===== config.mk =====
export PLATFORM = ihp-sg13g2
export DESIGN_NAME = key_voice_allocator
export DESIGN_NICKNAME = d
export VERILOG_FILES = /design/src/rtl/key_voice_allocator.sv
export SDC_FILE = /design/constraint.sdc
export NUM_CORES = 1
export LEC_CHECK = 0
export ABC_AREA = 1
export BUFFER_PORTS_ARGS = -buffer_cell sg13g2_buf_2
export CORE_MARGIN = 20
export CORE_UTILIZATION = 59
export DETAILED_ROUTE_END_ITERATION = 10
export HOLD_SLACK_MARGIN = 0.08
export PLACE_DENSITY = 0.82
export SLEW_MARGIN = 20
export SYNTH_ARGS = -nofsm -noshare
export SYNTH_HDL_FRONTEND = slang
export SYNTH_SLANG_ARGS = --single-unit

===== constraint.sdc =====
create_clock -name i_clk -period 3.1 [get_ports i_clk]
set_clock_uncertainty 0.15 [all_clocks]
set_input_delay 0.465 -clock i_clk [delete_from_list [all_inputs] [get_ports i_clk]]
set_output_delay 0.465 -clock i_clk [all_outputs]
set_load 0.01 [all_outputs]

===== src/rtl/key_voice_allocator.sv =====
// Key-to-voice allocator: turns key bitmap changes into press/release events,
// one per cycle, lowest key first, and maps presses onto voices with oldest-voice stealing.
module key_voice_allocator #(
   parameter int NUM_KEYS   = 32,
   parameter int NUM_VOICES = 4,
   parameter int KEY_W      = 5,
   parameter int VOICE_W    = 2
) (
   input  logic                        i_clk,
   input  logic                        i_rst,
   input  logic [NUM_KEYS-1:0]         i_key,
   output logic [NUM_VOICES*KEY_W-1:0] o_voice_key,
   output logic [NUM_VOICES-1:0]       o_voice_gate,
   output logic                        o_evt_valid,
   output logic                        o_evt_press,
   output logic [KEY_W-1:0]            o_evt_key,
   output logic [VOICE_W-1:0]          o_evt_voice,
   output logic                        o_evt_steal,
   output logic                        o_evt_hit,
   output logic                        o_busy
);

   localparam logic [VOICE_W-1:0] AGE_MAX = VOICE_W'(NUM_VOICES - 1);

   logic [NUM_KEYS-1:0]   key_r;
   logic [NUM_KEYS-1:0]   seen_r;
   logic [KEY_W-1:0]      voice_key_r [NUM_VOICES];
   logic [NUM_VOICES-1:0] gate_r;
   logic [VOICE_W-1:0]    age_r       [NUM_VOICES];

   logic [NUM_KEYS-1:0]   diff;
   logic                  evt_pending;
   logic [KEY_W-1:0]      sel_key;
   logic                  is_press;
   logic                  free_found;
   logic [VOICE_W-1:0]    free_voice;
   logic                  oldest_found;
   logic [VOICE_W-1:0]    oldest_voice;
   logic [VOICE_W-1:0]    oldest_age;
   logic                  hit_found;
   logic [VOICE_W-1:0]    hit_voice;
   logic [VOICE_W-1:0]    target_voice;
   logic                  steal;

   assign diff        = key_r ^ seen_r;
   assign evt_pending = |diff;
   assign o_busy      = evt_pending;

   // NOTE: every always_comb output gets a default first so no path can infer a latch.
   always_comb begin
      sel_key = '0;
      for (int i = NUM_KEYS - 1; i >= 0; i--) begin
         if (diff[i]) sel_key = KEY_W'(i);
      end
   end

   assign is_press = key_r[sel_key];

   // Lowest-index free voice: scan downward so the last hit is the lowest index.
   always_comb begin
      free_found = 1'b0;
      free_voice = '0;
      for (int v = NUM_VOICES - 1; v >= 0; v--) begin
         if (!gate_r[v]) begin
            free_found = 1'b1;
            free_voice = VOICE_W'(v);
         end
      end
   end

   // Oldest gated voice; a tie (should never occur) resolves to the lowest index.
   always_comb begin
      oldest_found = 1'b0;
      oldest_voice = '0;
      oldest_age   = '0;
      for (int v = 0; v < NUM_VOICES; v++) begin
         if (gate_r[v] && (!oldest_found || age_r[v] > oldest_age)) begin
            oldest_found = 1'b1;
            oldest_voice = VOICE_W'(v);
            oldest_age   = age_r[v];
         end
      end
   end

   always_comb begin
      hit_found = 1'b0;
      hit_voice = '0;
      for (int v = 0; v < NUM_VOICES; v++) begin
         if (gate_r[v] && voice_key_r[v] == sel_key) begin
            hit_found = 1'b1;
            hit_voice = VOICE_W'(v);
         end
      end
   end

   assign steal        = !free_found;
   assign target_voice = free_found ? free_voice : oldest_voice;

   // NOTE: sequential state uses non-blocking assignments so every register sees pre-edge values.
   always_ff @(posedge i_clk) begin
      if (i_rst) begin
         key_r       <= '0;
         seen_r      <= '0;
         gate_r      <= '0;
         o_evt_valid <= 1'b0;
         o_evt_press <= 1'b0;
         o_evt_key   <= '0;
         o_evt_voice <= '0;
         o_evt_steal <= 1'b0;
         o_evt_hit   <= 1'b0;
         // NOTE: the voice tables are a handful of flops feeding the tone generators, so they are reset too.
         for (int v = 0; v < NUM_VOICES; v++) begin
            voice_key_r[v] <= '0;
            age_r[v]       <= '0;
         end
      end else begin
         key_r       <= i_key;
         o_evt_valid <= 1'b0;
         o_evt_press <= 1'b0;
         o_evt_key   <= '0;
         o_evt_voice <= '0;
         o_evt_steal <= 1'b0;
         o_evt_hit   <= 1'b0;

         if (evt_pending) begin
            seen_r[sel_key] <= key_r[sel_key];
            o_evt_valid     <= 1'b1;
            o_evt_press     <= is_press;
            o_evt_key       <= sel_key;

            if (is_press) begin
               o_evt_voice <= target_voice;
               o_evt_steal <= steal;
               for (int v = 0; v < NUM_VOICES; v++) begin
                  if (VOICE_W'(v) == target_voice) begin
                     voice_key_r[v] <= sel_key;
                     gate_r[v]      <= 1'b1;
                     age_r[v]       <= '0;
                  end else if (gate_r[v] && age_r[v] != AGE_MAX) begin
                     age_r[v] <= age_r[v] + 1'b1;
                  end
               end
            end else if (hit_found) begin
               // Key and age stay put so the release tail keeps its pitch.
               gate_r[hit_voice] <= 1'b0;
               o_evt_voice       <= hit_voice;
               o_evt_hit         <= 1'b1;
            end
         end
      end
   end

   always_comb begin
      o_voice_key = '0;
      for (int v = 0; v < NUM_VOICES; v++) begin
         o_voice_key[v*KEY_W +: KEY_W] = voice_key_r[v];
      end
   end

   assign o_voice_gate = gate_r;

endmodule


===== ihp-sg13g2_excerpts/config.mk =====
# From ihp-sg13g2/config.mk (excerpt)
# The design's config.mk overrides what is set with ?=.
export DONT_USE_CELLS += \
sg13g2_lgcp_1 \
sg13g2_sighold \
sg13g2_slgcp_1 \
sg13g2_dfrbp_2
export MIN_ROUTING_LAYER    ?= Metal2
export MAX_ROUTING_LAYER    ?= Metal5

===== ihp-sg13g2_excerpts/tech.lef =====
# From ihp-sg13g2/lef/sg13g2_tech.lef (excerpt)
LAYER Metal2
  TYPE ROUTING ;
  DIRECTION VERTICAL ;
  PITCH 0.48 ;
  WIDTH 0.20 ;
END Metal2
LAYER Metal3
  TYPE ROUTING ;
  DIRECTION HORIZONTAL ;
  PITCH 0.42 ;
  WIDTH 0.20 ;
END Metal3
LAYER Metal4
  TYPE ROUTING ;
  DIRECTION VERTICAL ;
  PITCH 0.48 ;
  WIDTH 0.20 ;
END Metal4
LAYER Metal5
  TYPE ROUTING ;
  DIRECTION HORIZONTAL ;
  PITCH 0.42 ;
  WIDTH 0.20 ;
END Metal5
# From ihp-sg13g2/lef/sg13g2_stdcell.lef (excerpt)
SITE CoreSite
  CLASS CORE ;
  SIZE 0.48 BY 3.78 ;
END CoreSite

===== ihp-sg13g2_excerpts/setRC.tcl =====
# From ihp-sg13g2/setRC.tcl (excerpt)
# kohm/um and pF/um, for estimates until the routed wires are extracted.
set_layer_rc -layer Metal2 -resistance 2.53519E-03 -capacitance 1.69121E-04
set_layer_rc -layer Metal3 -resistance 1.54329E-03 -capacitance 1.82832E-04
set_layer_rc -layer Metal4 -resistance 6.31424E-04 -capacitance 1.66454E-04
set_layer_rc -layer Metal5 -resistance 6.84051E-04 -capacitance 8.57431E-05
set_wire_rc -signal -resistance 2.07259E-03 -capacitance 1.73072E-04
set_wire_rc -clock -resistance 2.48603E-03 -capacitance 1.44812E-04

===== ihp-sg13g2_excerpts/cells.lib =====
/* An excerpt, not the whole library; the values are those that the flow read. Cells: for some kinds
   of gate, the type with the most instances after synthesis (run 1). It also covers part of the
   worst setup path after synthesis (run 1). Some of that path's arcs have their delay table, with
   only the index points near the path's slews and loads. Of an arc's conditions, only those that
   set its delay on the path are kept. Other cells, attributes and tables are omitted. */
/* ihp-sg13g2/lib/sg13g2_stdcell_typ_1p20V_25C.lib */
library (sg13g2_stdcell_typ_1p20V_25C) {
  delay_model : table_lookup;
  capacitive_load_unit (1,pf);
  leakage_power_unit : "1pW";
  time_unit : "1ns";
  voltage_unit : "1V";
  nom_temperature : 25;
  nom_voltage : 1.2;
  operating_conditions (sg13g2_stdcell_typ_1p20V_25C) {
    process : 1;
    temperature : 25;
    voltage : 1.2;
  }
  lu_table_template (TIMING_DELAY_7x7ds1) {
    variable_1 : input_net_transition;
    variable_2 : total_output_net_capacitance;
  }
  cell (sg13g2_buf_8) {
    area : 23.5872;
    pin (X) {
      direction : "output";
      function : "A";
      timing () {
        related_pin : "A";
        timing_sense : positive_unate;
        timing_type : combinational;
        cell_fall (TIMING_DELAY_7x7ds1) {
          index_1 ("0.0186, 0.0966, 0.174");
          index_2 ("0.001, 0.1872, 0.312");
          values ( \
            "0.0630408, 0.128584, 0.164302", \
            "0.100198, 0.166951, 0.202729", \
            "0.124937, 0.193854, 0.229647" \
          );
        }
      }
    }
    pin (A) {
      direction : "input";
      capacitance : 0.00856578;
      rise_capacitance : 0.00870885;
      fall_capacitance : 0.00842272;
    }
  }
  cell (sg13g2_dfrbpq_1) {
    area : 48.9888;
    cell_leakage_power : 510.516;
    pin (Q) {
      direction : "output";
      function : "IQ";
      timing () {
        related_pin : "CLK";
        timing_sense : non_unate;
        timing_type : rising_edge;
        cell_rise (TIMING_DELAY_7x7ds1) {
          index_1 ("0.0186, 0.0966");
          index_2 ("0.001, 0.0234");
          values ( \
            "0.156312, 0.221556", \
            "0.193883, 0.259702" \
          );
        }
      }
    }
    pin (CLK) {
      direction : "input";
      capacitance : 0.00276968;
      rise_capacitance : 0.00296935;
      fall_capacitance : 0.00253673;
    }
    pin (D) {
      direction : "input";
      capacitance : 0.00141962;
      rise_capacitance : 0.00140953;
      fall_capacitance : 0.00142972;
    }
    pin (RESET_B) {
      direction : "input";
      capacitance : 0.00508666;
      rise_capacitance : 0.00509659;
      fall_capacitance : 0.00507838;
    }
    ff (IQ,IQN) {
      clear : "RESET_B'";
      clocked_on : "CLK";
      next_state : "D";
    }
  }
  cell (sg13g2_nand2_1) {
    area : 7.2576;
    cell_leakage_power : 81.2456;
    pin (Y) {
      direction : "output";
      function : "!(A*B)";
    }
    pin (A) {
      direction : "input";
      capacitance : 0.00288593;
      rise_capacitance : 0.00292764;
      fall_capacitance : 0.00284422;
    }
    pin (B) {
      direction : "input";
      capacitance : 0.00297812;
      rise_capacitance : 0.00309603;
      fall_capacitance : 0.0028602;
    }
  }
  cell (sg13g2_nand3_1) {
    area : 9.072;
    pin (Y) {
      direction : "output";
      function : "!(A*B*C)";
      timing () {
        related_pin : "A";
        timing_sense : negative_unate;
        timing_type : combinational;
        cell_fall (TIMING_DELAY_7x7ds1) {
          index_1 ("0.0186, 0.0966, 0.174");
          index_2 ("0.001, 0.0234, 0.039");
          values ( \
            "0.0439296, 0.180243, 0.273306", \
            "0.0694206, 0.217081, 0.310674", \
            "0.0856332, 0.252329, 0.347774" \
          );
        }
      }
    }
    pin (A) {
      direction : "input";
      capacitance : 0.00287977;
      rise_capacitance : 0.00291574;
      fall_capacitance : 0.0028438;
    }
    pin (B) {
      direction : "input";
      capacitance : 0.00300949;
      rise_capacitance : 0.00311491;
      fall_capacitance : 0.00290407;
    }
    pin (C) {
      direction : "input";
      capacitance : 0.00297917;
      rise_capacitance : 0.00310025;
      fall_capacitance : 0.00285809;
    }
  }
  cell (sg13g2_nor2_1) {
    area : 7.2576;
    pin (Y) {
      direction : "output";
      function : "!(A+B)";
      timing () {
        related_pin : "B";
        timing_sense : negative_unate;
        timing_type : combinational;
        cell_fall (TIMING_DELAY_7x7ds1) {
          index_1 ("0.0186, 0.0966");
          index_2 ("0.001, 0.0234, 0.039");
          values ( \
            "0.0219387, 0.0737406, 0.108211", \
            "0.0431965, 0.119781, 0.157191" \
          );
        }
      }
    }
    pin (A) {
      direction : "input";
      capacitance : 0.00304068;
      rise_capacitance : 0.00301218;
      fall_capacitance : 0.00306918;
    }
    pin (B) {
      direction : "input";
      capacitance : 0.00291906;
      rise_capacitance : 0.00299277;
      fall_capacitance : 0.00284534;
    }
  }
  cell (sg13g2_nor2b_1) {
    area : 9.072;
    cell_leakage_power : 130.258;
    pin (Y) {
      direction : "output";
      function : "!(A+!B_N)";
    }
    pin (A) {
      direction : "input";
      capacitance : 0.00292348;
      rise_capacitance : 0.00299738;
      fall_capacitance : 0.00284958;
    }
    pin (B_N) {
      direction : "input";
      capacitance : 0.00226593;
      rise_capacitance : 0.00229613;
      fall_capacitance : 0.00223574;
    }
  }
  cell (sg13g2_xor2_1) {
    area : 14.5152;
    pin (X) {
      direction : "output";
      function : "(A^B)";
      timing () {
        related_pin : "A";
        timing_sense : positive_unate;
        timing_type : combinational;
        when : "!B";
        cell_rise (TIMING_DELAY_7x7ds1) {
          index_1 ("0.0186, 0.0966, 0.174");
          index_2 ("0.001, 0.0234, 0.039");
          values ( \
            "0.0718354, 0.20564, 0.296091", \
            "0.108702, 0.241829, 0.332504", \
            "0.133612, 0.266107, 0.356604" \
          );
        }
      }
    }
    pin (A) {
      direction : "input";
      capacitance : 0.00574527;
      rise_capacitance : 0.00581365;
      fall_capacitance : 0.00567688;
    }
    pin (B) {
      direction : "input";
      capacitance : 0.00513561;
      rise_capacitance : 0.00521677;
      fall_capacitance : 0.00505445;
    }
  }
}

# Word-level counts from Yosys, hierarchy flattened
# Memory sizes are Yosys's and may differ from the RTL's.
# Cells that the tools add are included.
[classes]
magnitude_cmp = 7
n_eq_ne = 15
n_mux = 132
addsub = 4
n_reduce_logical = 30
bitwise = 17
[op_table]
columns = ["cell", "count"]
rows = [
  ["$mux 5", 36],
  ["$mux 1", 68],
  ["$mux 2", 22],
  ["$bwmux 32", 1],
  ["$reduce_or 32->1", 1],
  ["$xor 32x32->32", 1],
  ["$eq 5x5->1", 4],
  ["$logic_and 1x1->1", 13],
  ["$or 1x1->1", 12],
  ["$reduce_and 3->1", 4],
  ["$add 2x1->2 const B", 4],
  ["$mux 4", 2],
  ["$ne 2x1->1 const B", 4],
  ["$ne 2x2->1 const B", 4],
  ["$gt 2x2->1", 3],
  ["$lt 5x6->1 const B", 1],
  ["$reduce_or 3->1", 2],
  ["$bmux 1 s5", 1],
  ["$demux 1 s5", 1],
  ["$ge 5x1->1 const B", 1],
  ["$and 4x4->4", 1],
  ["$eq 2x2->1 const A", 2],
  ["$logic_not 1->1", 4],
  ["$not 4->4", 1],
  ["9 further kinds", 12],
]
[totals]
elab_cells = 219
out_inout_bits = 36
ramBits = 28
ff_bits = 79
mem_count = 2
[memory_table]
columns = ["memory", "depth", "width", "rd", "rd_ports_with_merged_regs", "write_ports", "line", "source"]
rows = [
  ["voice_key_r", 4, 5, 4, 0, 4, "27", "logic [KEY_W-1:0] voice_key_r [NUM_VOICES];"],
  ["age_r", 4, 2, 4, 0, 4, "29", "logic [VOICE_W-1:0] age_r [NUM_VOICES];"],
]

# Logic depth before layout (Yosys ltp)
# Gate-level depths: netlist (run 1).
[logic_depth]
word_depth = 46
ltp_mapped = 45

# Worst setup path before layout (run 1)
# No wires, ideal clock.
[synth_timing]
kind = "flip-flop to flip-flop"
from = "register seen_r[31]"
to = "memory age_r[0][1]"
setup_ns = 0.118
t_arrival_ns = 2.540
path_stages_with_launch = 46
slack_ns = 0.292
required_ns = 2.832
path_cell_list = "dfrbpq_1 -> xor2_1 -> nand2_1 -> nand2_2 -> nand2_2 -> nand2_2 -> nand2_1 -> nand2_2 -> nand2_2 -> nand2_2 -> nand2_1 -> nand2_2 -> nand2_2 -> nand2_2 -> nand2_1 -> nand2_2 -> nand2_2 -> nand2_2 -> [... 10 more ...] -> nand2_2 -> nand2_2 -> nand2_2 -> nand2_2 -> nand2_2 -> buf_8 -> buf_8 -> nand3_1 -> nand3_1 -> nand2_1 -> nand2_2 -> nor2_2 -> nand2_2 -> nand2_2 -> nor2_1 -> nor2_2 -> nand3_1 -> nand2_1"
[synth_rtl]
columns = ["element", "line", "source"]
rows = [
  ["from (decl)", "26", "logic [NUM_KEYS-1:0] seen_r;"],
  ["from (signal, indexed assignment)", "126", "seen_r[sel_key] <= key_r[sel_key];"],
  ["to (decl)", "29", ""],
]

# Cells and area after synthesis (run 1), for the excerpt's cell types
[synth_cells_by_type]
columns = ["cell", "count", "total_area_um2"]
rows = [
  ["nand2_1", 116, 841.9],
  ["dfrbpq_1", 107, 5241.8],
  ["nor2b_1", 72, 653.2],
  ["nor2_1", 49, 355.6],
  ["nand3_1", 38, 344.7],
  ["buf_8", 4, 94.3],
  ["xor2_1", 3, 43.5],
  ["types not in the excerpt (21)", 307, 2995.5],
  ["total", 696, 10570.6],
]

# Slew, load and delay along the worst setup path after synthesis (run 1)
# No wires, ideal clock.
[synth_launch]
kind = "flip-flop to flip-flop"
launch_clk_at_ns = 0.0000
[synth_path_arcs]
columns = ["cell", "arc", "edges", "in_slew_ns", "fanout", "output_load_pF", "cell_delay_ns", "t_out_ns"]
rows = [
  ["dfrbpq_1", "CLK -> Q", "rise -> rise", 0.0000, 2, 0.0093, 0.1714, 0.1714],
  ["xor2_1", "A -> X", "rise -> rise", 0.0489, 2, 0.0059, 0.1155, 0.2869],
  ["nand2_1", "A -> Y", "rise -> fall", 0.0786, 1, 0.0055, 0.0694, 0.3564],
  ["nand2_2", "A -> Y", "fall -> rise", 0.0537, 1, 0.0057, 0.0367, 0.3931],
  ["nand2_2", "A -> Y", "rise -> fall", 0.0349, 1, 0.0055, 0.0424, 0.4355],
  ["nand2_2", "A -> Y", "fall -> rise", 0.0384, 1, 0.0029, 0.0282, 0.4637],
  ["nand2_1", "A -> Y", "rise -> fall", 0.0297, 1, 0.0055, 0.0528, 0.5165],
  ["nand2_2", "A -> Y", "fall -> rise", 0.0499, 1, 0.0057, 0.0356, 0.5522],
  ["nand2_2", "A -> Y", "rise -> fall", 0.0349, 1, 0.0055, 0.0424, 0.5946],
  ["nand2_2", "A -> Y", "fall -> rise", 0.0384, 1, 0.0029, 0.0282, 0.6228],
  ["nand2_1", "A -> Y", "rise -> fall", 0.0297, 1, 0.0055, 0.0528, 0.6756],
  ["nand2_2", "A -> Y", "fall -> rise", 0.0499, 1, 0.0057, 0.0356, 0.7113],
  ["[... 22 more ...]", "--", "--", "--", "--", "--", "--", "--"],
  ["buf_8", "A -> X", "fall -> fall", 0.0305, 10, 0.0307, 0.0792, 1.8243],
  ["nand3_1", "A -> Y", "fall -> rise", 0.0274, 1, 0.0029, 0.0339, 1.8582],
  ["nand3_1", "A -> Y", "rise -> fall", 0.0334, 1, 0.0028, 0.0602, 1.9184],
  ["nand2_1", "A -> Y", "fall -> rise", 0.0527, 1, 0.0057, 0.0473, 1.9657],
  ["nand2_2", "A -> Y", "rise -> fall", 0.0397, 1, 0.0055, 0.0438, 2.0094],
  ["nor2_2", "B -> Y", "fall -> rise", 0.0328, 2, 0.0091, 0.0603, 2.0697],
  ["nand2_2", "B -> Y", "rise -> fall", 0.0574, 7, 0.0254, 0.1020, 2.1717],
  ["nand2_2", "A -> Y", "fall -> rise", 0.0947, 6, 0.0263, 0.0882, 2.2598],
  ["nor2_1", "B -> Y", "rise -> fall", 0.0754, 2, 0.0083, 0.0601, 2.3199],
  ["nor2_2", "B -> Y", "fall -> rise", 0.0431, 7, 0.0205, 0.1005, 2.4204],
  ["nand3_1", "A -> Y", "rise -> fall", 0.1037, 1, 0.0028, 0.0832, 2.5036],
  ["nand2_1", "A -> Y", "fall -> rise", 0.0632, 1, 0.0014, 0.0361, 2.5397],
]
[synth_path_end]
t_arrival_ns = 2.5397
required_ns = 2.8316
slack_ns = 0.2919

==> results.tsv, run 1 <==
stage	metric	value	unit
global_route	grt_use_total	9.55	%
timing	fin_crit_sh	99.5	%
floorplan	die_h	174	um
critical_path	crit_path_max_incr_delay	190	ps
routing	drt_drc_violations_left	0	
logic_synthesis	synth.yosys.seq_area_share	49.6	%
timing	relSlewSlack	86.7	%
routing	num_vias	5307	
critical_path	end_kind	flop	
logic_synthesis	syn-instance-count	696	
finish	n_antenna_cell	0	
finish	area_growth	21.7	%
timing	rsz0062_at_grt	true	
routing	wl	21500	um
min_path	hold_end	key_r[15]	
status	status	finished, violations left	
timing	max_freq	324	MHz
critical_path	critPathArrivalTime	3130	ps
timing	whs	121	ps
logic_synthesis	synth_seq_cells	107	
logic_synthesis	synth_area	0.0106	mm^2
floorplan	die_area	0.0302	mm^2
clock_tree	clockBufferDepth	2	
logic_synthesis	synth_cell_types	28	
clock_tree	cts_tree	done	
clock_tree	postCtsHoldBufs	0	
pwr	power	4.12	mW
flow_run	maxCapViolCount	0	
placed_design	placedCellCount	887	
clock_tree	path_clk_slew	40	ps
min_path	hp-start	i_key[15]	
timing	drv_fanout	1	
pwr	leakagePower	352	nW
placed_design	dpl.hpwl	16400	um
timing	final-setup-viol-count	0	
clock_tree	root_buffer	buf_4	
critical_path	critical_path.reg2reg.startpoint	key_r[31]	
critical_path	worstSetupPathType	reg -> reg	
pwr	power_density	320	mW/mm^2
routing	drt_iter0_drc	411	
min_path	min_delay_path_depth	2	
pwr	combPwrFrac	31.7	%
logic_synthesis	yosysWarnings	1	
logic_synthesis	synth_area_per_cell	15.2	um^2
routing	antenna_left	0	
global_route	grt_max_degree	17	
pwr	seq_power_share	50.7	%
clock_tree	numCtsBuffers	17	
floorplan	ios	70	
floorplan	n_tap_cell	0	
critical_path	reg2regPathDepth	46	
critical_path	path_common_cell	nand2_2	
global_route	grt_pass1_wl	33300	um
pwr	power.share.switching	28.3	%
clock_tree	clk_latency	340	ps
critical_path	r2r_setup_slack	10	ps
finish	stdcell_count	923	
routing	post_drt_via_cell_ratio	5.75	
timing	slew_viol_final	0	
placed_design	placed_cell_area	0.0120	mm^2
global_route	grt_overflow	0	
pwr	clkPwrFrac	17.6	%
timing	finalHoldViolations	0	
pwr	p_int	2.95	mW
finish	mostFrequentLayoutCells	107 x tiehi, 103 x dfrbpq_1, 92 x nand2_1	
pwr	peakVddDrop	5.44	mV
global_route	antenna_found_initial	0	
critical_path	cp-start-kind	flop	
finish	final_common_cell	tiehi	
timing	worst_slew_pin_slew	333	ps
critical_path	path_max_fanout	7	
min_path	hp-class	in -> reg	
logic_synthesis	synth_flop_cell	dfrbpq_1	
critical_path	slowest_stage	dfrbpq_2	
clock_tree	cts_sinks	107	
timing	fin_crit	3090	ps
floorplan	core	0.0171	mm^2
finish	final_util	75.0	%
finish	fill_cells	736	
critical_path	r2r_end	voice_key_r[1][0]	
finish	fin_nets	954	
routing	dr.pass1.iters	5	
floorplan	die_w	174	um
placed_design	place.gp.congestion	0.543	
global_route	first_global_vias	5109	
clock_tree	htree_num_levels	4	
finish	drive_gt1_share	21.3	%
floorplan	rows	34	
floorplan	initial_utilization	61.6	%
critical_path	required	3150	ps
routing	wire_per_inst	23.3	um
status	violations	max-fanout violations	
placed_design	io_buffers	69	
pwr	power.switching	1.17	mW
finish	fin_area	0.0129	mm^2
power groups by stage:
stage | clock network, mW | registers [mW] | logic (mW)
6_report | 0.724 | 2.09 | 1.31
5_1_grt | 0.788 | 2.10 | 1.42
4_1_cts | 0.738 | 2.09 | 1.10
3_5_place_dp | 0 | 2.11 | 1.07
3_3_place_gp | 0 | 2.11 | 1.04
2_1_floorplan | 0 | 2.10 | 0.764
registers in the layout, indices dropped and copies added, names as in the netlist:
signal,cells
o_evt_steal,1
age_r,8
o_evt_hit,1
seen_r,32
voice_key_r,20
o_voice_gate,4
key_r,32
o_evt_press,1
o_evt_valid,1
o_evt_key,5
o_evt_voice,2
cells by family after synthesis:
family	count (synthesis)	synth area share, %
xor+xnor	42	5.77
other cells	1	0.0687
buf+inv	73	5.78
flops	107	49.6
simple gates	343	27.4
compound gates	130	11.3
metrics by stage:
stage                     setup slack [ps]  setup TNS [ps]
after CTS                             9.96               0
after global routing                  -203           -8900
final                                 15.0               0
after floorplan                        292               0
after detailed placement             -56.6            -720
after global placement                28.3               0
worst max-delay path: cells and delay by family (launching register included):
kind | cells | cell delay [ps]
AOI/OAI and AO/OA | 1 | 60
xor gates and xnor gates | 1 | 120
buffers and inverters | 3 | 280
DFF | 1 | 190
and+or+nand+nor | 41 | 2170
cell type report:
cell class | instances | area (um^2) | share of cell area, %
sequential | 107 | 5250 | 40.8
multi-input combinational | 515 | 4890 | 38.0
timing repair buffer | 126 | 1260 | 9.80
tie | 107 | 777 | 6.04
clock buffer | 17 | 392 | 3.05
inverter | 46 | 265 | 2.06
clock inverter | 5 | 27.2 | 0.212
how the worst max path moves through the flow:
| stage | start | end | slack [ps] | depth (start not counted) |
|---|---|---|---|---|
| after detailed placement | seen_r[31] | age_r[0][1] | -60 | 44 |
| after global routing | key_r[31] | voice_key_r[3][4] | -200 | 46 |
| after floorplan | seen_r[31] | age_r[0][1] | 290 | 45 |
| final | key_r[31] | voice_key_r[1][0] | 10 | 46 |
| after global placement | seen_r[31] | o_voice_gate[1] | 30 | 45 |
| after CTS | seen_r[31] | age_r[0][1] | 10 | 44 |
Yosys cell counts, types with 2 or more instances:
master | count | area, um^2
buf_1 | 5 | 36.3
xor2_1 | 3 | 43.5
dfrbpq_1 | 107 | 5240
nand2_1 | 116 | 842
a21oi_1 | 53 | 481
o21ai_1 | 72 | 653
nand4_1 | 9 | 98.0
a221oi_1 | 3 | 43.5
nor2b_2 | 2 | 25.4
nand2b_1 | 11 | 99.8
buf_2 | 6 | 54.4
and2_1 | 4 | 36.3
nor2b_1 | 72 | 653
nor4_1 | 2 | 21.8
nor2_2 | 6 | 65.3
inv_1 | 45 | 245
xnor2_1 | 39 | 566
or2_1 | 2 | 18.1
nand3_1 | 38 | 345
buf_8 | 4 | 94.3
nor2_1 | 49 | 356
nand2_2 | 28 | 305
a22oi_1 | 2 | 21.7
buf_4 | 11 | 160
nor3_1 | 4 | 36.3
metal layers:
metal	routed length [um]	global-route usage [%]
Metal2	11400	25.2
Metal3	8510	14.0
Metal4	1570	0.328
Metal5	42	0
what timing repair did:
item                                    in CTS  in global routing
setup buffers                                6                  8
endpoints found under the setup margin      55                 68
pin swaps                                    6                 18
gates resized for setup                      9                 65
Note: power is estimated with default switching activity, not from simulation.
==> run 2: changes to the inputs <==
--- a/config.mk
+++ b/config.mk
@@ -10,8 +10,10 @@
 export CORE_MARGIN = 20
 export CORE_UTILIZATION = 59
 export DETAILED_ROUTE_END_ITERATION = 10
+export GPL_TIMING_DRIVEN = 0
 export HOLD_SLACK_MARGIN = 0.08
 export PLACE_DENSITY = 0.82
+export SKIP_CTS_REPAIR_TIMING = 1
 export SLEW_MARGIN = 20
 export SYNTH_ARGS = -nofsm -noshare
 export SYNTH_HDL_FRONTEND = slang
==> run 2 against run 1 <==
Effect of this change:
- the flow finishes with violations (max-fanout violations, negative setup slack)
- sequential cell count did not move
- sequential power barely moved
- combinational power rose by 39%
- via count rose by 6.0%
- sequential share of layout area fell by 2.5 points
- critical path type unchanged
- largest power group unchanged
- highest routed layer unchanged
==> results.tsv, run 2 (same netlist as run 1, synthesis figures left out) <==
stage	metric	value	unit	change
timing	setup_ws	-375	ps	-390 ps
global_route	grt_use_total	9.71	%	+0.16 points
routing	post_drt_via_cell_ratio	5.90		+2.7%
global_route	first_global_vias	5075		-0.67%
critical_path	crit_path_end	voice_key_r[3][0]		
critical_path	path_common_cell	nand2_2		
routing	wire_per_inst	25.2	um	+8.4%
global_route	antenna_found_initial	0		unchanged
critical_path	r2r_end	voice_key_r[3][0]		
clock_tree	clockBufferDepth	2		unchanged
finish	mostFrequentLayoutCells	107 x tiehi, 105 x dfrbpq_1, 90 x nand2_1		
routing	wl	24000	um	+12%
timing	relSlewSlack	87.0	%	+0.32 points
clock_tree	cts_tree	done		
critical_path	r2r_setup_slack	-370	ps	-390 ps
critical_path	cp-start-kind	flop		
placed_design	dpl.hpwl	17200	um	+4.8%
placed_design	io_buffers	68		-1.4%
routing	drt_drc_violations_left	0		unchanged
finish	area_growth	29.6	%	
floorplan	die_area	0.0302	mm^2	unchanged
finish	fill_cells	679		-7.7%
flow_run	maxCapViolCount	0		unchanged
clock_tree	numCtsBuffers	17		unchanged
timing	finalHoldViolations	0		unchanged
floorplan	die_h	174	um	unchanged
global_route	grt_overflow	0		unchanged
timing	slew_viol_final	0		unchanged
floorplan	rows	34		unchanged
pwr	peakVddDrop	6.50	mV	+19%
routing	wl_metal2	12100	um	+6.5%
finish	n_antenna_cell	0		unchanged
pwr	leakagePower	318	nW	-9.5%
floorplan	core	0.0171	mm^2	unchanged
critical_path	slowest_stage	dfrbpq_2		
routing	drt_iter0_drc	387		-5.8%
routing	antenna_left	0		unchanged
placed_design	placed_cell_area	0.0121	mm^2	+1.2%
critical_path	worstSetupPathType	reg -> reg		
finish	fin_nets	984		+3.1%
routing	route.metal4.wl	2140	um	+37%
global_route	grt_pass1_wl	33500	um	+0.61%
routing	dr.pass1.iters	6		+1
floorplan	n_tap_cell	0		unchanged
clock_tree	path_clk_slew	40	ps	about the same
routing	wl_metal3	9760	um	+15%
critical_path	end_kind	flop		
pwr	power_density	338	mW/mm^2	+5.6%
timing	fin_crit	3470	ps	+390 ps
timing	drv_fanout	1		unchanged
timing	final-setup-viol-count	68		+68
critical_path	cp-startpoint	key_r[31]		
critical_path	crit_path_max_incr_delay	200	ps	about the same
timing	whs	122	ps	+1.29 ps
timing	rsz0062_at_grt	true		
finish	fin_area	0.0137	mm^2	+6.5%
global_route	grt_max_degree	17		unchanged
finish	top_regs	key_r (32), seen_r (32), voice_key_r (20)		
min_path	hp-class	in -> reg		
clock_tree	cts_sinks	107		unchanged
critical_path	critical_path.reg2reg.startpoint	key_r[31]		
placed_design	place.gp.congestion	0.544		+0.28%
timing	max_freq	288	MHz	-11%
timing	worst_slew_pin_slew	325	ps	-7.94 ps
clock_tree	clk_latency	340	ps	about the same
routing	num_vias	5626		+6.0%
timing	fin_crit_sh	112	%	+13 points
finish	drive_gt1_share	24.9	%	+3.5 points
floorplan	die_w	174	um	unchanged
floorplan	ios	70		unchanged
status	status	finished, violations left		
finish	final_common_cell	tiehi		
critical_path	path_max_fanout	7		unchanged
clock_tree	root_buffer	buf_4		
critical_path	reg2regPathDepth	48		+4.3%
status	violations	max-fanout violations, negative setup slack		
floorplan	initial_utilization	61.6	%	unchanged
critical_path	required	3160	ps	about the same
clock_tree	htree_num_levels	4		unchanged
critical_path	critPathArrivalTime	3530	ps	+400 ps
==> run 2: power by group <==
| part | internal (mW) | total, mW | switching [mW] |
|---|---|---|---|
| Sequential | 2.03 | 2.09 | 0.0553 |
| Combinational | 0.885 | 1.82 | 0.935 |
| Clock | 0.395 | 0.732 | 0.337 |
==> run 2: final cells by class <==
class	count	area (um^2)	area share [%]
flip-flops and latches	107	5250	38.3
multi-input cells	515	5010	36.5
repair buffers	129	1500	11.0
tie cells	107	777	5.67
plain buffers	27	490	3.58
clock buffers	17	392	2.86
inverters	46	261	1.91
clock inverters	5	27.2	0.199
==> run 2: worst min-delay path by stage <==
stage | from | endpoint | slack, ps | cells after the start
2_1_floorplan | key_r[0] | seen_r[0] | 130 | 1
3_3_place_gp | voice_key_r[0][4] | voice_key_r[0][4] | 150 | 2
3_5_place_dp | voice_key_r[0][4] | voice_key_r[0][4] | 160 | 2
4_1_cts | i_key[11] | key_r[11] | 110 | 2
5_1_grt | i_key[17] | key_r[17] | 90 | 2
6_report | i_key[22] | key_r[22] | 120 | 2
==> run 2: stage by stage <==
stage	util, %	total power, mW	setup WS [ps]	TNS, ps	std cells
4_1_cts	73.1	3.97	-944	-52560	913
5_1_grt	79.9	4.81	-602	-35870	953
6_report	79.9	4.64	-375	-20770	953
3_5_place_dp	70.6	3.24	-904	-50280	891
2_1_floorplan	-	2.86	292	0	802
3_3_place_gp	69.7	3.17	-215	-7110	870
==> run 2: critical path, delay by kind of cell (launching register included) <==
| kind | cells | cell delay, ps |
|---|---|---|
| AO/OA/AOI/OAI | 1 | 50 |
| XOR/XNOR | 1 | 170 |
| buffers and inverters | 5 | 480 |
| flip-flops | 1 | 200 |
| AND/OR/NAND/NOR | 41 | 2330 |
==> run 2: metal layers <==
metal	GRT usage [%]	share of wire [%]
Metal5	0	0.17
Metal4	0.522	8.9
Metal3	14.6	41
Metal2	25.0	50
==> run 3: changes to the inputs <==
--- a/config.mk
+++ b/config.mk
@@ -8,11 +8,12 @@
 export ABC_AREA = 1
 export BUFFER_PORTS_ARGS = -buffer_cell sg13g2_buf_2
 export CORE_MARGIN = 20
-export CORE_UTILIZATION = 59
+export CORE_UTILIZATION = 60
+export CTS_BUF_LIST = sg13g2_buf_4
 export DETAILED_ROUTE_END_ITERATION = 10
 export GPL_TIMING_DRIVEN = 0
 export HOLD_SLACK_MARGIN = 0.08
-export PLACE_DENSITY = 0.82
+export PLACE_DENSITY = 0.84
 export SKIP_CTS_REPAIR_TIMING = 1
 export SLEW_MARGIN = 20
 export SYNTH_ARGS = -nofsm -noshare
==> run 3 against run 2 <==
Effect of this change:
- the flow still finishes with violations (max-fanout violations, negative setup slack)
- setup slack improved by 190 ps
- via count increased by 1.1%
- first-iteration DRC count increased by 12%
- sequential share of layout area increased by 0.58 points
- routed wire length decreased by 0.44%
- largest cell class unchanged
==> results.tsv, run 3 (same netlist as run 1, synthesis figures left out) <==
stage	metric	value	unit	change
timing	rsz0062_at_grt	true		
placed_design	dpl.hpwl	16800	um	-2.5%
timing	worst_slew_pin_slew	358	ps	+33.0 ps
routing	antenna_left	0		unchanged
routing	wl_metal2	11900	um	-1.2%
clock_tree	cts_tree	done		
finish	top_regs	key_r (32), seen_r (32), voice_key_r (20)		
routing	wire_per_inst	24.9	um	-1.3%
finish	final-seq-area	0.00525	mm^2	about the same
clock_tree	path_clk_slew	60	ps	+20 ps
finish	fin_nets	992		+0.81%
timing	totalNegativeSetupSlack	-7600	ps	+13170 ps
flow_run	maxCapViolCount	0		unchanged
finish	drive_gt1_share	23.5	%	-1.4 points
critical_path	critPathArrivalTime	3280	ps	-250 ps
pwr	power_density	326	mW/mm^2	-3.8%
critical_path	required	3100	ps	-60 ps
critical_path	slowest_stage	dfrbpq_1		
finish	mostFrequentLayoutCells	107 x tiehi, 103 x dfrbpq_1, 93 x nand2_1		
finish	area_growth	27.8	%	
timing	drv_fanout	1		unchanged
routing	post_drt_via_cell_ratio	5.92		+0.26%
pwr	peakVddDrop	8.97	mV	+38%
critical_path	end_kind	flop		
floorplan	ios	70		unchanged
finish	n_antenna_cell	0		unchanged
global_route	grt_use_total	9.87	%	+0.16 points
routing	route.metal4.wl	2530	um	+18%
routing	dr.pass1.iters	5		-1
routing	wl_metal3	9420	um	-3.4%
critical_path	crit_path_max_incr_delay	230	ps	+30 ps
timing	setup_ws	-182	ps	+192 ps
pwr	leakagePower	319	nW	+0.22%
timing	fin_crit	3280	ps	-192 ps
global_route	grt_overflow	0		unchanged
routing	drt_drc_violations_left	0		unchanged
status	violations	max-fanout violations, negative setup slack		
floorplan	n_tap_cell	0		unchanged
placed_design	place.gp.congestion	0.498		-8.5%
floorplan	initial_utilization	62.1	%	+0.45 points
floorplan	die_w	173	um	-0.64%
global_route	first_global_vias	5066		-0.18%
critical_path	path_common_cell	nand2_2		
critical_path	worstSetupPathType	reg -> reg		
routing	drt_iter0_drc	432		+12%
timing	whs	162	ps	+39.5 ps
timing	max_freq	305	MHz	+5.9%
clock_tree	cts_sinks	107		unchanged
timing	finalHoldViolations	0		unchanged
clock_tree	clk_latency	300	ps	-40 ps
status	status	finished, violations left		
placed_design	placedCellCount	891		unchanged
finish	fill_cells	666		-1.9%
global_route	grt_max_degree	17		unchanged
timing	slew_viol_final	0		unchanged
clock_tree	htree_num_levels	4		unchanged
critical_path	reg2regPathDepth	46		-4.2%
timing	final-setup-viol-count	65		-4.4%
finish	final_common_cell	tiehi		
critical_path	path_max_fanout	5		-2
min_path	hp-class	in -> reg		
floorplan	core	0.0170	mm^2	-0.72%
clock_tree	clockBufferDepth	2		unchanged
finish	multiInputGateArea	0.00496	mm^2	-0.83%
routing	num_vias	5688		+1.1%
clock_tree	numCtsBuffers	17		unchanged
routing	wl	23900	um	-0.44%
clock_tree	root_buffer	buf_4		
floorplan	die_h	173	um	-0.64%
timing	fin_crit_sh	106	%	-6.2 points
global_route	antenna_found_initial	0		unchanged
timing	relSlewSlack	85.7	%	-1.3 points
placed_design	place_ws	-819	ps	+85.3 ps
floorplan	die_area	0.0298	mm^2	-1.3%
critical_path	cp-start-kind	flop		
floorplan	rows	34		unchanged
pwr	power	4.40	mW	-5.1%
min_path	min_delay_path_depth	2		unchanged
global_route	grt_pass1_wl	33300	um	-0.47%
finish	stdcell_count	961		+0.84%
placed_design	io_buffers	68		unchanged
-- run 3: cell count changes in the layout (fill, tap and decap cells not counted), moves of 2 or more --
| cell | before | now |
|---|---|---|
| a21oi_1 | 22 | 27 |
| inv_2 | 3 | 0 |
| dfrbpq_2 | 2 | 4 |
| buf_8 | 26 | 8 |
| buf_1 | 43 | 53 |
| nand2_2 | 54 | 51 |
| buf_4 | 14 | 30 |
| a21oi_2 | 31 | 26 |
| dfrbpq_1 | 105 | 103 |
| nand2_1 | 90 | 93 |
| inv_1 | 47 | 49 |
-- run 3: metrics by stage --
stage	cell area [um^2]	util, %
2_1_floorplan	11300	-
3_3_place_gp	12000	70.2
3_5_place_dp	12100	71.1
4_1_cts	12400	72.7
5_1_grt	13500	79.3
6_report	13500	79.3
-- run 3: worst max-delay path: cells and delay by family (launching register included) --
| kind | cells | cell delay, ps |
|---|---|---|
| and+or+nand+nor | 38 | 1950 |
| DFF | 1 | 230 |
| xor gates and xnor gates | 1 | 170 |
| buffers and inverters | 6 | 550 |
| AOI/OAI and AO/OA | 1 | 130 |
-- run 3: power by group --
group	internal [mW]	total, mW	switching (mW)
Combinational	0.873	1.82	0.944
Sequential	2.02	2.08	0.0546
Clock	0.206	0.505	0.298
Total	3.10	4.40	1.30
-- run 3: worst paths after layout --
check                     from                 to  slack, ps
max                  key_r[29]  voice_key_r[1][2]       -180
min reg2reg  voice_key_r[0][4]  voice_key_r[0][4]        170
max reg2reg          key_r[29]  voice_key_r[1][2]       -180
min                  i_key[12]          key_r[12]        160
-- run 3: layer usage --
| layer | vias to the layer above | global-route usage, % | part of all wire (%) |
|---|---|---|---|
| Metal4 | 3 | 0.556 | 11 |
| Metal5 | - | 0 | 0.16 |
| Metal1 | 2757 | - | - |
| Metal3 | 392 | 14.9 | 39 |
| Metal2 | 2536 | 25.2 | 50 |
-- run 3: layout make-up --
type                            count  share of cell area, %
Sequential cell                   107                   38.9
Multi-Input combinational cell    515                   36.7
Timing Repair Buffer              137                   11.1
Tie cell                          107                   5.75
Buffer                             27                   3.63
Inverter                           46                   1.93
Clock buffer                       17                   1.83
Clock inverter                      5                  0.201
